### src/rtl/flush_fifo_pkg.sv
// Shared helpers for the flush FIFO.
// Holds the width helper used for pointer and count sizing.
package flush_fifo_pkg;

  function automatic int clog2(input int n);
    int r;
    r = 0;
    for (int v = n - 1; v > 0; v = v >> 1) begin
      r++;
    end
    if (r == 0) r = 1;
    return r;
  endfunction

endpackage

### src/rtl/flush_fifo_reg.sv
// Generic register with synchronous active-high clear and write enable.
// Used for FIFO entries, pointers and occupancy count.
module flush_fifo_reg #(
  parameter int WIDTH = 1
) (
  input  logic             clk,
  input  logic             rst,
  input  logic             we,
  input  logic [WIDTH-1:0] d,
  output logic [WIDTH-1:0] q
);

  always_ff @(posedge clk) begin
    if (rst) begin
      q <= '0;
    end else if (we) begin
      q <= d;
    end
  end

endmodule

### src/rtl/flush_fifo.sv
// Synchronous FIFO with single-cycle flush and optional fall-through.
// Occupancy count register is the sole source of full/empty/almost-full.
module flush_fifo
  import flush_fifo_pkg::*;
#(
  parameter  int DATA_WIDTH   = 32,
  parameter  int FIFO_DEPTH   = 8,
  parameter  int AFULL_THRESH = FIFO_DEPTH - 1,
  parameter  int FALL_THROUGH = 0,
  localparam int ADDR_WIDTH   = clog2(FIFO_DEPTH),
  localparam int CNT_WIDTH    = clog2(FIFO_DEPTH + 1)
) (
  input  logic                  clk,
  input  logic                  rst,
  input  logic                  flush_i,
  input  logic                  valid_i,
  input  logic [DATA_WIDTH-1:0] data_i,
  output logic                  ready_o,
  output logic                  valid_o,
  output logic [DATA_WIDTH-1:0] data_o,
  input  logic                  ready_i,
  output logic [CNT_WIDTH-1:0]  count_o,
  output logic                  almost_full_o
);

  function automatic logic [ADDR_WIDTH-1:0] inc_wrap(
    input logic [ADDR_WIDTH-1:0] p
  );
    return (p == ADDR_WIDTH'(FIFO_DEPTH - 1)) ? '0 : p + 1'b1;
  endfunction

  logic [ADDR_WIDTH-1:0] wptr_q, wptr_d;
  logic [ADDR_WIDTH-1:0] rptr_q, rptr_d;
  logic [CNT_WIDTH-1:0]  cnt_q, cnt_d;
  logic [DATA_WIDTH-1:0] mem_q [FIFO_DEPTH];

  logic full, empty, bypass;
  logic enq, deq, bp_xfer, wr, rd;

  assign full    = (cnt_q == CNT_WIDTH'(FIFO_DEPTH));
  assign empty   = (cnt_q == '0);
  assign bypass  = (FALL_THROUGH != 0) && empty;

  assign ready_o = !full && !flush_i;
  assign valid_o = bypass ? (valid_i && !flush_i)
                          : (!empty && !flush_i);
  assign data_o  = bypass ? data_i : mem_q[rptr_q];

  assign enq     = ready_o && valid_i;
  assign deq     = ready_i && valid_o;
  // A bypassed word never touches storage.
  assign bp_xfer = bypass && enq && deq;
  assign wr      = enq && !bp_xfer;
  assign rd      = deq && !bp_xfer;

  assign count_o       = cnt_q;
  assign almost_full_o = (cnt_q >= CNT_WIDTH'(AFULL_THRESH));

  always_comb begin
    wptr_d = wptr_q;
    rptr_d = rptr_q;
    cnt_d  = cnt_q;
    if (flush_i) begin
      wptr_d = '0;
      rptr_d = '0;
      cnt_d  = '0;
    end else begin
      if (wr) wptr_d = inc_wrap(wptr_q);
      if (rd) rptr_d = inc_wrap(rptr_q);
      case ({wr, rd})
        2'b10:   cnt_d = cnt_q + 1'b1;
        2'b01:   cnt_d = cnt_q - 1'b1;
        default: cnt_d = cnt_q;
      endcase
    end
  end

  flush_fifo_reg #(.WIDTH(ADDR_WIDTH)) u_wptr (
    .clk(clk), .rst(rst), .we(1'b1), .d(wptr_d), .q(wptr_q)
  );

  flush_fifo_reg #(.WIDTH(ADDR_WIDTH)) u_rptr (
    .clk(clk), .rst(rst), .we(1'b1), .d(rptr_d), .q(rptr_q)
  );

  flush_fifo_reg #(.WIDTH(CNT_WIDTH)) u_cnt (
    .clk(clk), .rst(rst), .we(1'b1), .d(cnt_d), .q(cnt_q)
  );

  for (genvar i = 0; i < FIFO_DEPTH; i++) begin : g_ent
    logic ent_we;
    assign ent_we = wr && !flush_i &&
                    (wptr_q == ADDR_WIDTH'(i));
    flush_fifo_reg #(.WIDTH(DATA_WIDTH)) u_ent (
      .clk(clk),
      .rst(1'b0),
      .we(ent_we),
      .d(data_i),
      .q(mem_q[i])
    );
  end

endmodule

### config.mk
export PLATFORM = asap7
export DESIGN_NAME = flush_fifo
export DESIGN_NICKNAME = d
export VERILOG_FILES = /design/src/rtl/flush_fifo_pkg.sv /design/src/rtl/flush_fifo_reg.sv /design/src/rtl/flush_fifo.sv
export SDC_FILE = /design/constraint.sdc
export NUM_CORES = 1
export LEC_CHECK = 0
export ABC_CLOCK_PERIOD_IN_PS = 495
export BUFFER_PORTS_ARGS = -buffer_cell BUFx2_ASAP7_75t_R
export CAP_MARGIN = 15
export CELL_PAD_IN_SITES_DETAIL_PLACEMENT = 1
export CELL_PAD_IN_SITES_GLOBAL_PLACEMENT = 1
export CORE_ASPECT_RATIO = 1.75
export CORE_UTILIZATION = 53
export CORNER = TC
export CTS_CLUSTER_DIAMETER = 30
export DETAILED_ROUTE_END_ITERATION = 12
export GPL_ROUTABILITY_DRIVEN = 0
export PLACE_DENSITY = 0.93
export RECOVER_POWER = 25
export SYNTH_ARGS = -nofsm -noshare
export SYNTH_HDL_FRONTEND = slang
export SYNTH_SLANG_ARGS = --single-unit
### constraint.sdc
# times in ps, capacitances in fF
create_clock -name clk -period 495 [get_ports clk]
set_input_delay 0 -clock clk [delete_from_list [all_inputs] [get_ports clk]]
set_output_delay 0 -clock clk [all_outputs]
set_load 1 [all_outputs]
==> results.sh, run 1 <==
export IMPL_outcome="completed"
export IMPL_slew_headroom_pct=0.434
export IMPL_cp_arrival_ps=447
export IMPL_fin_skew_ps=7.81
export IMPL_drive_above_1_share_pct=33.1
export IMPL_cts_root_buf="BUFx8"
export IMPL_dr_pass1_iters=6
export IMPL_syn_to_final_growth_pct=7.47
export IMPL_min_from="data_i[2]"
export IMPL_io_buffer_count=75
export IMPL_worst_pin_slew_ps=319
export IMPL_syn_nets=1664
export IMPL_clock_path_buffers=3
export IMPL_ys_flop_type="DFFHQNx1"
export IMPL_clock_latency_ps=83
export IMPL_post_drt_wl_per_cell_microns=2.75
export IMPL_die_y_microns=27.4
export IMPL_cts_sinks=266
export IMPL_wl_mm=5.26
export IMPL_drtIter0Drc=394
export IMPL_cp_slowest_cell="DFFHQNx3"
export IMPL_grt_overflow=0
export IMPL_wl_m2_mm=1.71
export IMPL_period_needed_ps=447
export IMPL_synth_top_area_share_pct=39.6
export IMPL_crit_fanout=25
export IMPL_htreeDepth=1
export IMPL_async_flop_share_pct=0
export IMPL_rows=93
export IMPL_cap_violations=0
export IMPL_detail_route_antenna_nets=0
export IMPL_fin_setup_tns_ps=0
export IMPL_reg2reg_to="g_ent[4].u_ent.q[15]$_DFFE_PP_"
export IMPL_synth_simple_area_share_pct=22.8
export IMPL_crit_required_ps=495
export IMPL_critPathLaunchType="register"
export IMPL_cts_tree="built"
export IMPL_design_area_sq_um=211
export IMPL_critPathCaptureType="output pin"
export IMPL_cp_top_family="buffers and inverters"
export IMPL_hold_class="in2reg"
export IMPL_crit_chain="INVx1, OA211x2, OR3x1, OA21x2, BUFx2"
export IMPL_post_dp_hpwl_mm=2.94
export IMPL_cts_buffers=15
export IMPL_synth_xor_area_share_pct=0.246
export IMPL_crit_buf_inv=2
export IMPL_routed_via_density=8.13
export IMPL_finalHoldViolations=0
export IMPL_holdWs_ps=3.25
export IMPL_yosysSeqAreaShare_pct=39.6
export IMPL_worst_slack_ps=48.3
export IMPL_syn_area_per_cell_sq_um=0.120
export IMPL_track_usage_pct=13.5
export IMPL_hold_depth=5
export IMPL_syn_area_sq_um=196
export IMPL_ys_types=32
export IMPL_coreArea_sq_um=363
export IMPL_totalPowerFinal_mw=1.36
export IMPL_rr_startpoint="u_wptr.q[2]$_SDFFE_PP0P_"
export IMPL_synth_warnings=1
export IMPL_finalCritPeriodShare_pct=90.2
export IMPL_dieArea_sq_um=454
export IMPL_rsz0062_at_grt="no"
export IMPL_yosys_top_cells_count="INVx1, DFFHQNx1, AO21x1, OA21x2"
export IMPL_max_freq_mhz=2240
export IMPL_pwr_density_cell_nw_per_um2=6480
export IMPL_vias=15500
export IMPL_cts_clk_slew_worst_paths_ps=19
export IMPL_grt_pass1_wl_mm=7.96
export IMPL_leakage_nw=206
export IMPL_slowest_delay_ps=106
export IMPL_drcViolationCount=0
export IMPL_routed_wl_m3_mm=2.98
export IMPL_max_vdd_ir_drop_uv=3080
export IMPL_cts_setup_buffers=0
export IMPL_grt_max_degree=208
export IMPL_n_fill_cell=2706
export IMPL_synthCells=1627
export IMPL_m4_length_microns=448
export IMPL_whs_endpoint="g_ent[2].u_ent.q[2]$_DFFE_PP_"
export IMPL_setup_viol=0
export IMPL_initial_core_util_pct=53.9
export IMPL_dpl_cell_area_sq_um=195
export IMPL_boundaryPins=76
export IMPL_r2r_slack_ps=61
export IMPL_first_global_vias=14800
export IMPL_synth_comb_area_leader="compound AO/OA/AOI/OAI gates"
export IMPL_ff2ff_path_depth=5
export IMPL_synth_area_leaders="DFFHQNx1, OA21x2, AO21x1"
export IMPL_nets=1754
export IMPL_synthAdderAreaFrac_pct=0
export IMPL_diodes=0
export IMPL_synth_compound_area_share_pct=24.0
export IMPL_synth_seq_cells=266
export IMPL_die_w_microns=16.5
export IMPL_drv_slew=0
export IMPL_dp_slack_ps=128
export IMPL_critPathKind="reg2out"
export IMPL_yosysMostFrequentCell="INVx1"
export IMPL_synth_top_area_cell="DFFHQNx1"
==> cell type report <==
class                           instances  area (sq um)  share of cell area [%]
Clock buffer                           20          4.96                    2.35
Clock inverter                          3         0.554                   0.263
Inverter                              269          11.8                    5.61
Multi-Input combinational cell        931          92.2                    43.8
Sequential cell                       266          77.7                    36.9
Tap cell                              186          5.42                    2.58
Timing Repair Buffer                  234          18.0                    8.55
==> power breakdown <==
group          internal, mW  leakage, nW  total [mW]  switching, mW
Sequential            0.700         59.2       0.722         0.0217
Combinational         0.109          139       0.202         0.0931
Clock                 0.213         8.09       0.440          0.227
Total                  1.02          206        1.36          0.342
==> layout by cell type, fill, tap and decap left out, types with 40 or more instances in the layout <==
| master | instances |
|---|---|
| NAND2x1 | 101 |
| OR4x1 | 130 |
| OA211x2 | 99 |
| AO21x1 | 170 |
| BUFx2 | 220 |
| AND4x1 | 130 |
| INVx1 | 268 |
| OR3x1 | 40 |
| DFFHQNx1 | 263 |
| OA21x2 | 163 |
==> layer usage <==
layer	global-route usage [%]	part of all wire [%]	vias up
M1	-	-	5784
M2	27.9	33	8706
M3	32.4	57	949
M4	1.60	8.5	78
M5	2.43	2.3	0
M6	0	0	0
M7	0	0	-
==> cells by family after synthesis <==
logic type | after synthesis
AO/OA/AOI/OAI | 467
AND/OR/NAND/NOR | 461
buffers and inverters | 430
XOR/XNOR | 3
flip-flops | 266
==> worst reg2reg max path, stage by stage, from the launching register on <==
cell and delay [ps]:
DFFHQNx1 77, INVx1 27, NAND2x1 18, BUFx2 72, OR3x1 160, AO21x2 65
==> worst max path at each step <==
stage,from,end,slack (ps),cells past startpoint
floorplan,u_cnt.q[2]$_SDFFE_PP0P_,g_ent[3].u_ent.q[27]$_DFFE_PP_,248,7
global placement,u_cnt.q[2]$_SDFFE_PP0P_,g_ent[1].u_ent.q[1]$_DFFE_PP_,134,5
detailed placement,u_cnt.q[2]$_SDFFE_PP0P_,g_ent[1].u_ent.q[3]$_DFFE_PP_,128,5
CTS,u_rptr.q[1]$_SDFFE_PP0P_,data_o[20],54,5
global route,u_rptr.q[1]$_SDFFE_PP0P_,data_o[20],35,5
finish,u_rptr.q[1]$_SDFFE_PP0P_,data_o[15],48,5
==> per-stage QoR <==
stage,utilization (%),cells
detailed placement,53.6,1747
CTS,57.8,1907
floorplan,-,1627
global placement,53.6,1747
finish,57.9,1909
global route,57.9,1909
==> repair_timing <==
| action | CTS | global route |
|---|---|---|
| resized for setup | 0 | 0 |
| hold endpoints to repair | 266 | 3 |
| hold buffers | 137 | 1 |
==> state kept, by name, indices dropped and copies added, names as in the netlist <==
signal         flops
g_ent.u_ent.q    256
u_wptr.q           3
u_rptr.q           3
u_cnt.q            4
No activity file was read; power rests on OpenSTA's default activity.
==> run 2, diff against run 1 <==
- ABC_AREA: unset -> 1
- PLACE_DENSITY: 0.93 -> 0.92
==> run 2 against run 1 <==
Net effect: cell count decreased by 9.3%; core utilization up 2.9 points; sequential share of layout area is 2.4 points higher; register-to-register slack got worse by 28 ps; count of clock-buffer cells in the layout increased by 2; highest routed layer unchanged; synthesized cell count is 17% lower; final area decreased by 6.2%; clock power down 3%.
==> results.sh, run 2 <==
export IMPL_cts_clk_slew_worst_paths_ps=20
export IMPL_dpl_cell_area_sq_um=180
export IMPL_initial_core_util_pct=53.8
export IMPL_crit_required_ps=562
export IMPL_routed_via_density=7.02
export IMPL_finalCritPeriodShare_pct=93.4
export IMPL_wl_mm=3.68
export IMPL_cts_tree="built"
export IMPL_track_usage_pct=11.0
export IMPL_synth_compound_area_share_pct=29.2
export IMPL_synth_top_area_cell="DFFHQNx1"
export IMPL_syn_area_sq_um=175
export IMPL_boundaryPins=76
export IMPL_slew_headroom_pct=23.1
export IMPL_cp_arrival_ps=530
export IMPL_cts_root_buf="BUFx8"
export IMPL_synth_warnings=1
export IMPL_outcome="completed"
export IMPL_detail_route_antenna_nets=0
export IMPL_diodes=0
export IMPL_finalHoldViolations=0
export IMPL_ys_types=26
export IMPL_yosys_top_cells_count="DFFHQNx1, AO21x1, INVx1, NOR2x1, NAND2x1"
export IMPL_synthCells=1356
export IMPL_dp_slack_ps=128
export IMPL_synth_area_leaders="DFFHQNx1, AO21x1, OA21x2"
export IMPL_drtIter0Drc=285
export IMPL_clock_path_buffers=3
export IMPL_async_flop_share_pct=0
export IMPL_ff2ff_path_depth=8
export IMPL_pwr_density_cell_nw_per_um2=6690
export IMPL_n_fill_cell=2410
export IMPL_hold_depth=5
export IMPL_whs_endpoint="g_ent[5].u_ent.q[16]$_DFFE_PP_"
export IMPL_max_vdd_ir_drop_uv=2410
export IMPL_synth_seq_cells=266
export IMPL_syn_nets=1393
export IMPL_r2r_slack_ps=33
export IMPL_cap_violations=0
export IMPL_fin_setup_tns_ps=0
export IMPL_drcViolationCount=0
export IMPL_largest_register_ffs=256
export IMPL_fin_skew_ps=8.97
export IMPL_max_freq_mhz=2160
export IMPL_critPathKind="reg2reg"
export IMPL_coreArea_sq_um=325
export IMPL_syn_to_final_growth_pct=13.1
export IMPL_vias=12200
export IMPL_leakage_nw=187
export IMPL_htreeDepth=1
export IMPL_largest_register="g_ent.u_ent.q"
export IMPL_die_y_microns=26.0
export IMPL_yosysSeqAreaShare_pct=44.4
export IMPL_die_w_microns=15.7
export IMPL_top_regs="g_ent.u_ent.q: 256 flops, u_cnt.q: 4 flops"
export IMPL_syn_area_per_cell_sq_um=0.129
export IMPL_period_needed_ps=462
export IMPL_design_area_sq_um=198
export IMPL_clock_latency_ps=84
export IMPL_rsz0062_at_grt="no"
export IMPL_reg2reg_to="g_ent[0].u_ent.q[26]$_DFFE_PP_"
export IMPL_grt_max_degree=68
export IMPL_synth_top_area_share_pct=44.4
export IMPL_synth_xor_area_share_pct=0.0918
export IMPL_worst_pin_slew_ps=246
export IMPL_nets=1585
export IMPL_cts_buffers=14
export IMPL_critPathLaunchType="register"
export IMPL_dr_pass1_iters=4
export IMPL_layout_cells_most_common="DFFHQNx1"
export IMPL_ys_flop_type="DFFHQNx1"
export IMPL_yosysMostFrequentCell="DFFHQNx1"
export IMPL_drive_above_1_share_pct=30.1
export IMPL_drv_slew=0
export IMPL_grt_overflow=0
export IMPL_critPathCaptureType="register"
export IMPL_io_buffer_count=75
export IMPL_holdWs_ps=1.27
export IMPL_ctsResizeCount=0
export IMPL_setup_viol=0
export IMPL_hold_class="in2reg"
export IMPL_crit_fanout=26
export IMPL_worst_slack_ps=32.9
export IMPL_synthAdderAreaFrac_pct=0
export IMPL_synth_comb_area_leader="compound AO/OA/AOI/OAI gates"
export IMPL_final_cell_mix="DFFHQNx1, BUFx2, AO21x1"
export IMPL_grt_pass1_wl_mm=5.94
export IMPL_post_dp_hpwl_mm=2.22
export IMPL_cts_sinks=266
export IMPL_post_drt_wl_per_cell_microns=2.12
export IMPL_rr_startpoint="u_cnt.q[2]$_SDFFE_PP0P_"
export IMPL_cts_setup_buffers=0
export IMPL_dieArea_sq_um=409
export IMPL_cts_hold_buf=169
export IMPL_synth_simple_area_share_pct=17.7
export IMPL_first_global_vias=12300
export IMPL_rows=88
export IMPL_min_from="data_i[16]"
## run 2: metrics by stage
| step | instances | utilization [%] | total power [mW] |
|---|---|---|---|
| 6_report | 1732 | 60.9 | 1.32 |
| 3_3_place_gp | 1539 | 55.6 | 0.896 |
| 4_1_cts | 1732 | 61.0 | 1.33 |
| 2_1_floorplan | 1356 | - | 0.860 |
| 3_5_place_dp | 1539 | 55.6 | 0.898 |
| 5_1_grt | 1732 | 60.9 | 1.35 |
## run 2: kinds of logic (layout without fill, tap and decap cells)
family                 count (synthesis)  in the layout
AO/OA/AOI/OAI                        484            484
XOR/XNOR                               1              1
buffers and inverters                264            464
flip-flops                           266            266
AND/OR/NAND/NOR                      341            341
## run 2: worst max-delay path by stage
stage	startpoint	to	slack [ps]	depth (start not counted)
after global routing	u_cnt.q[2]$_SDFFE_PP0P_	g_ent[6].u_ent.q[16]$_DFFE_PP_	18	9
after floorplan	u_cnt.q[0]$_SDFFE_PP0P_	g_ent[1].u_ent.q[10]$_DFFE_PP_	192	8
after detailed placement	u_cnt.q[0]$_SDFFE_PP0P_	g_ent[0].u_ent.q[4]$_DFFE_PP_	128	7
after CTS	u_rptr.q[0]$_SDFFE_PP0P_	data_o[14]	44	7
after global placement	u_cnt.q[0]$_SDFFE_PP0P_	g_ent[0].u_ent.q[4]$_DFFE_PP_	136	7
final	u_cnt.q[2]$_SDFFE_PP0P_	g_ent[0].u_ent.q[26]$_DFFE_PP_	33	8
## run 2: layout make-up
type | instances | area (sq um) | area share, %
multi-input cells | 826 | 81.7 | 41.3
clock inverters | 2 | 0.146 | 0.0738
inverters | 175 | 7.70 | 3.90
flip-flops and latches | 266 | 77.6 | 39.3
repair buffers | 265 | 20.1 | 10.2
clock buffers | 22 | 5.15 | 2.61
well taps | 176 | 5.13 | 2.60
## run 2: power breakdown
group          internal, mW  switching, mW  leakage (nW)  total (mW)
registers             0.692         0.0273          58.1       0.720
logic                 0.101         0.0730           121       0.174
clock network         0.215          0.214          7.93       0.428
total                  1.01          0.314           187        1.32
## run 2: worst max-delay path, cell delays in order, from the launching register on
cell and delay, ps:
DFFHQNx1 65, INVx1 34, NOR2x1 19, AOI21x1 15
NAND2x1 48, NOR2x2 41, NAND2x1 116, BUFx6f 62
OA21x2 30
## run 2: per-layer routing
| metal | routed length, microns | vias to the layer above | global-route usage, % |
|---|---|---|---|
| M1 | - | 4839 | - |
| M2 | 1290 | 6804 | 22.5 |
| M3 | 2080 | 459 | 26.5 |
| M4 | 245 | 51 | 1.38 |
| M5 | 61 | 0 | 1.83 |
| M6 | 0 | 0 | 0 |
| M7 | 0 | - | 0 |
==> run 3, diff against run 2 <==
- CORE_ASPECT_RATIO: 1.75 -> 2
==> run 3 against run 2 <==
Net effect: sequential share of layout area is 0.17 points lower; cell count is 0.64% higher; worst hold slack better by 0.22 ps; critical path type is now reg2out.
==> results.sh, run 3 (synthesized netlist as in run 2, its figures left out) <==
export IMPL_outcome="completed"
export IMPL_layout_cells_most_common="DFFHQNx1"
export IMPL_cts_clk_slew_worst_paths_ps=19
export IMPL_clock_latency_ps=83
export IMPL_critPathLaunchType="register"
export IMPL_vias=12300
export IMPL_diodes=0
export IMPL_cp_slowest_cell="DFFHQNx1"
export IMPL_max_freq_mhz=2260
export IMPL_die_y_microns=27.7
export IMPL_largest_register_ffs=256
export IMPL_crit_buf_inv=3
export IMPL_hold_class="in2reg"
export IMPL_fin_setup_tns_ps=0
export IMPL_track_usage_pct=11.4
export IMPL_initial_core_util_pct=53.8
export IMPL_routed_wl_m3_mm=2.23
export IMPL_cts_buffers=14
export IMPL_wl_m2_mm=1.30
export IMPL_critPathCaptureType="output pin"
export IMPL_grt_pass1_wl_mm=6.20
export IMPL_wl_mm=3.85
export IMPL_critPathKind="reg2out"
export IMPL_finalCritPeriodShare_pct=89.2
export IMPL_slowest_delay_ps=109
export IMPL_place_inst=1551
export IMPL_grt_max_degree=65
export IMPL_coreArea_sq_um=325
export IMPL_grt_overflow=0
export IMPL_slew_headroom_pct=23.8
export IMPL_drcViolationCount=0
export IMPL_detail_route_antenna_nets=0
export IMPL_post_drt_wl_per_cell_microns=2.21
export IMPL_largest_register="g_ent.u_ent.q"
export IMPL_cts_root_buf="BUFx8"
export IMPL_rows=94
export IMPL_setup_viol=0
export IMPL_cts_tree="built"
export IMPL_crit_required_ps=495
export IMPL_rsz0062_at_grt="no"
export IMPL_top_regs="g_ent.u_ent.q: 256 flops, u_cnt.q: 4 flops"
export IMPL_boundaryPins=76
export IMPL_cap_violations=0
export IMPL_die_w_microns=14.8
export IMPL_io_buffer_count=75
export IMPL_m4_length_microns=256
export IMPL_cts_sinks=266
export IMPL_first_global_vias=12500
export IMPL_pwr_density_cell_nw_per_um2=6850
export IMPL_dr_pass1_iters=4
export IMPL_finalHoldViolations=0
export IMPL_cp_top_family="flip-flops"
export IMPL_drv_slew=0
export IMPL_crit_fanout=64
export IMPL_crit_chain="INVx3, NOR2x1, BUFx3, AO22x1, OR3x1, AND2x2, BUFx2"
export IMPL_totalPowerFinal_mw=1.36
export IMPL_routed_via_density=7.04
export IMPL_nets=1584
export IMPL_dieArea_sq_um=411
export IMPL_worst_pin_slew_ps=244
export IMPL_leakage_nw=188
export IMPL_syn_to_final_growth_pct=13.5
export IMPL_clock_path_buffers=3
export IMPL_max_vdd_ir_drop_uv=2440
export IMPL_drtIter0Drc=204
export IMPL_drive_above_1_share_pct=30.2
export IMPL_period_needed_ps=442
export IMPL_post_dp_hpwl_mm=2.31
export IMPL_cp_arrival_ps=442
export IMPL_final_cell_mix="DFFHQNx1, BUFx2, AO21x1"
export IMPL_instances_no_fill=1743
export IMPL_htreeDepth=1
export IMPL_fin_skew_ps=7.28
run 3: cell types whose count changed in the layout (fill, tap and decap cells not counted), moves of 2 or more:
cell,previous run,this run
NAND2x2,3,6
BUFx3,9,11
BUFx4f,3,1
BUFx2,251,247
NAND2x1,143,140
run 3: per-stage QoR:
| stage | setup WS, ps | area (sq um) | util (%) | hold slack (ps) |
|---|---|---|---|---|
| after floorplan | 192 | 175 | - | 6.87 |
| after global placement | 137 | 181 | 55.6 | 34.3 |
| after detailed placement | 127 | 181 | 55.6 | 34.3 |
| after CTS | 82.6 | 199 | 61.2 | 0.0643 |
| after global routing | 39.6 | 198 | 61.1 | 0.0125 |
| final | 53.4 | 198 | 61.1 | 1.50 |
run 3: final timing paths:
kind	startpoint	endpoint	slack, ps	cells past startpoint
worst max-delay path	u_rptr.q[0]$_SDFFE_PP0P_	data_o[30]	53	7
worst min-delay path	data_i[11]	g_ent[7].u_ent.q[11]$_DFFE_PP_	1	5
worst max register to register	u_cnt.q[2]$_SDFFE_PP0P_	g_ent[0].u_ent.q[7]$_DFFE_PP_	58	8
worst min register to register	g_ent[2].u_ent.q[19]$_DFFE_PP_	g_ent[2].u_ent.q[19]$_DFFE_PP_	65	2
run 3: cell type report:
class                      instances  area, sq um
clock buffer                      21         5.74
inverter                         175         7.70
timing repair buffer             264         19.8
fill                            2381          126
clock inverter                     3        0.219
sequential                       266         77.6
multi-input combinational        826         81.8
tap                              188         5.48
run 3: tightest hold or removal path, delay by kind of cell:
kind	cells	cell delay [ps]
buffers and inverters	4	74
AO/OA/AOI/OAI	1	23
run 3: routing by layer:
metal  global-route usage, %  vias to the layer above  share of wire [%]
M3                      28.4                      504                 58
M5                      2.00                        0                1.8
M6                         0                        0                  0
M1                         -                     4837                  -
M7                         0                        -                  0
M2                      22.5                     6870                 34
M4                      1.51                       57                6.6
run 3: repair_timing:
action	in CTS	in global routing
hold buffers	166	2
setup buffers	0	0
resized for setup	0	0
setup endpoints to repair	0	0
endpoints found under the hold margin	265	6
run 3: where the power goes:
group	switching, mW	internal, mW
sequential	0.0273	0.692
combinational	0.0739	0.100
clock	0.218	0.248
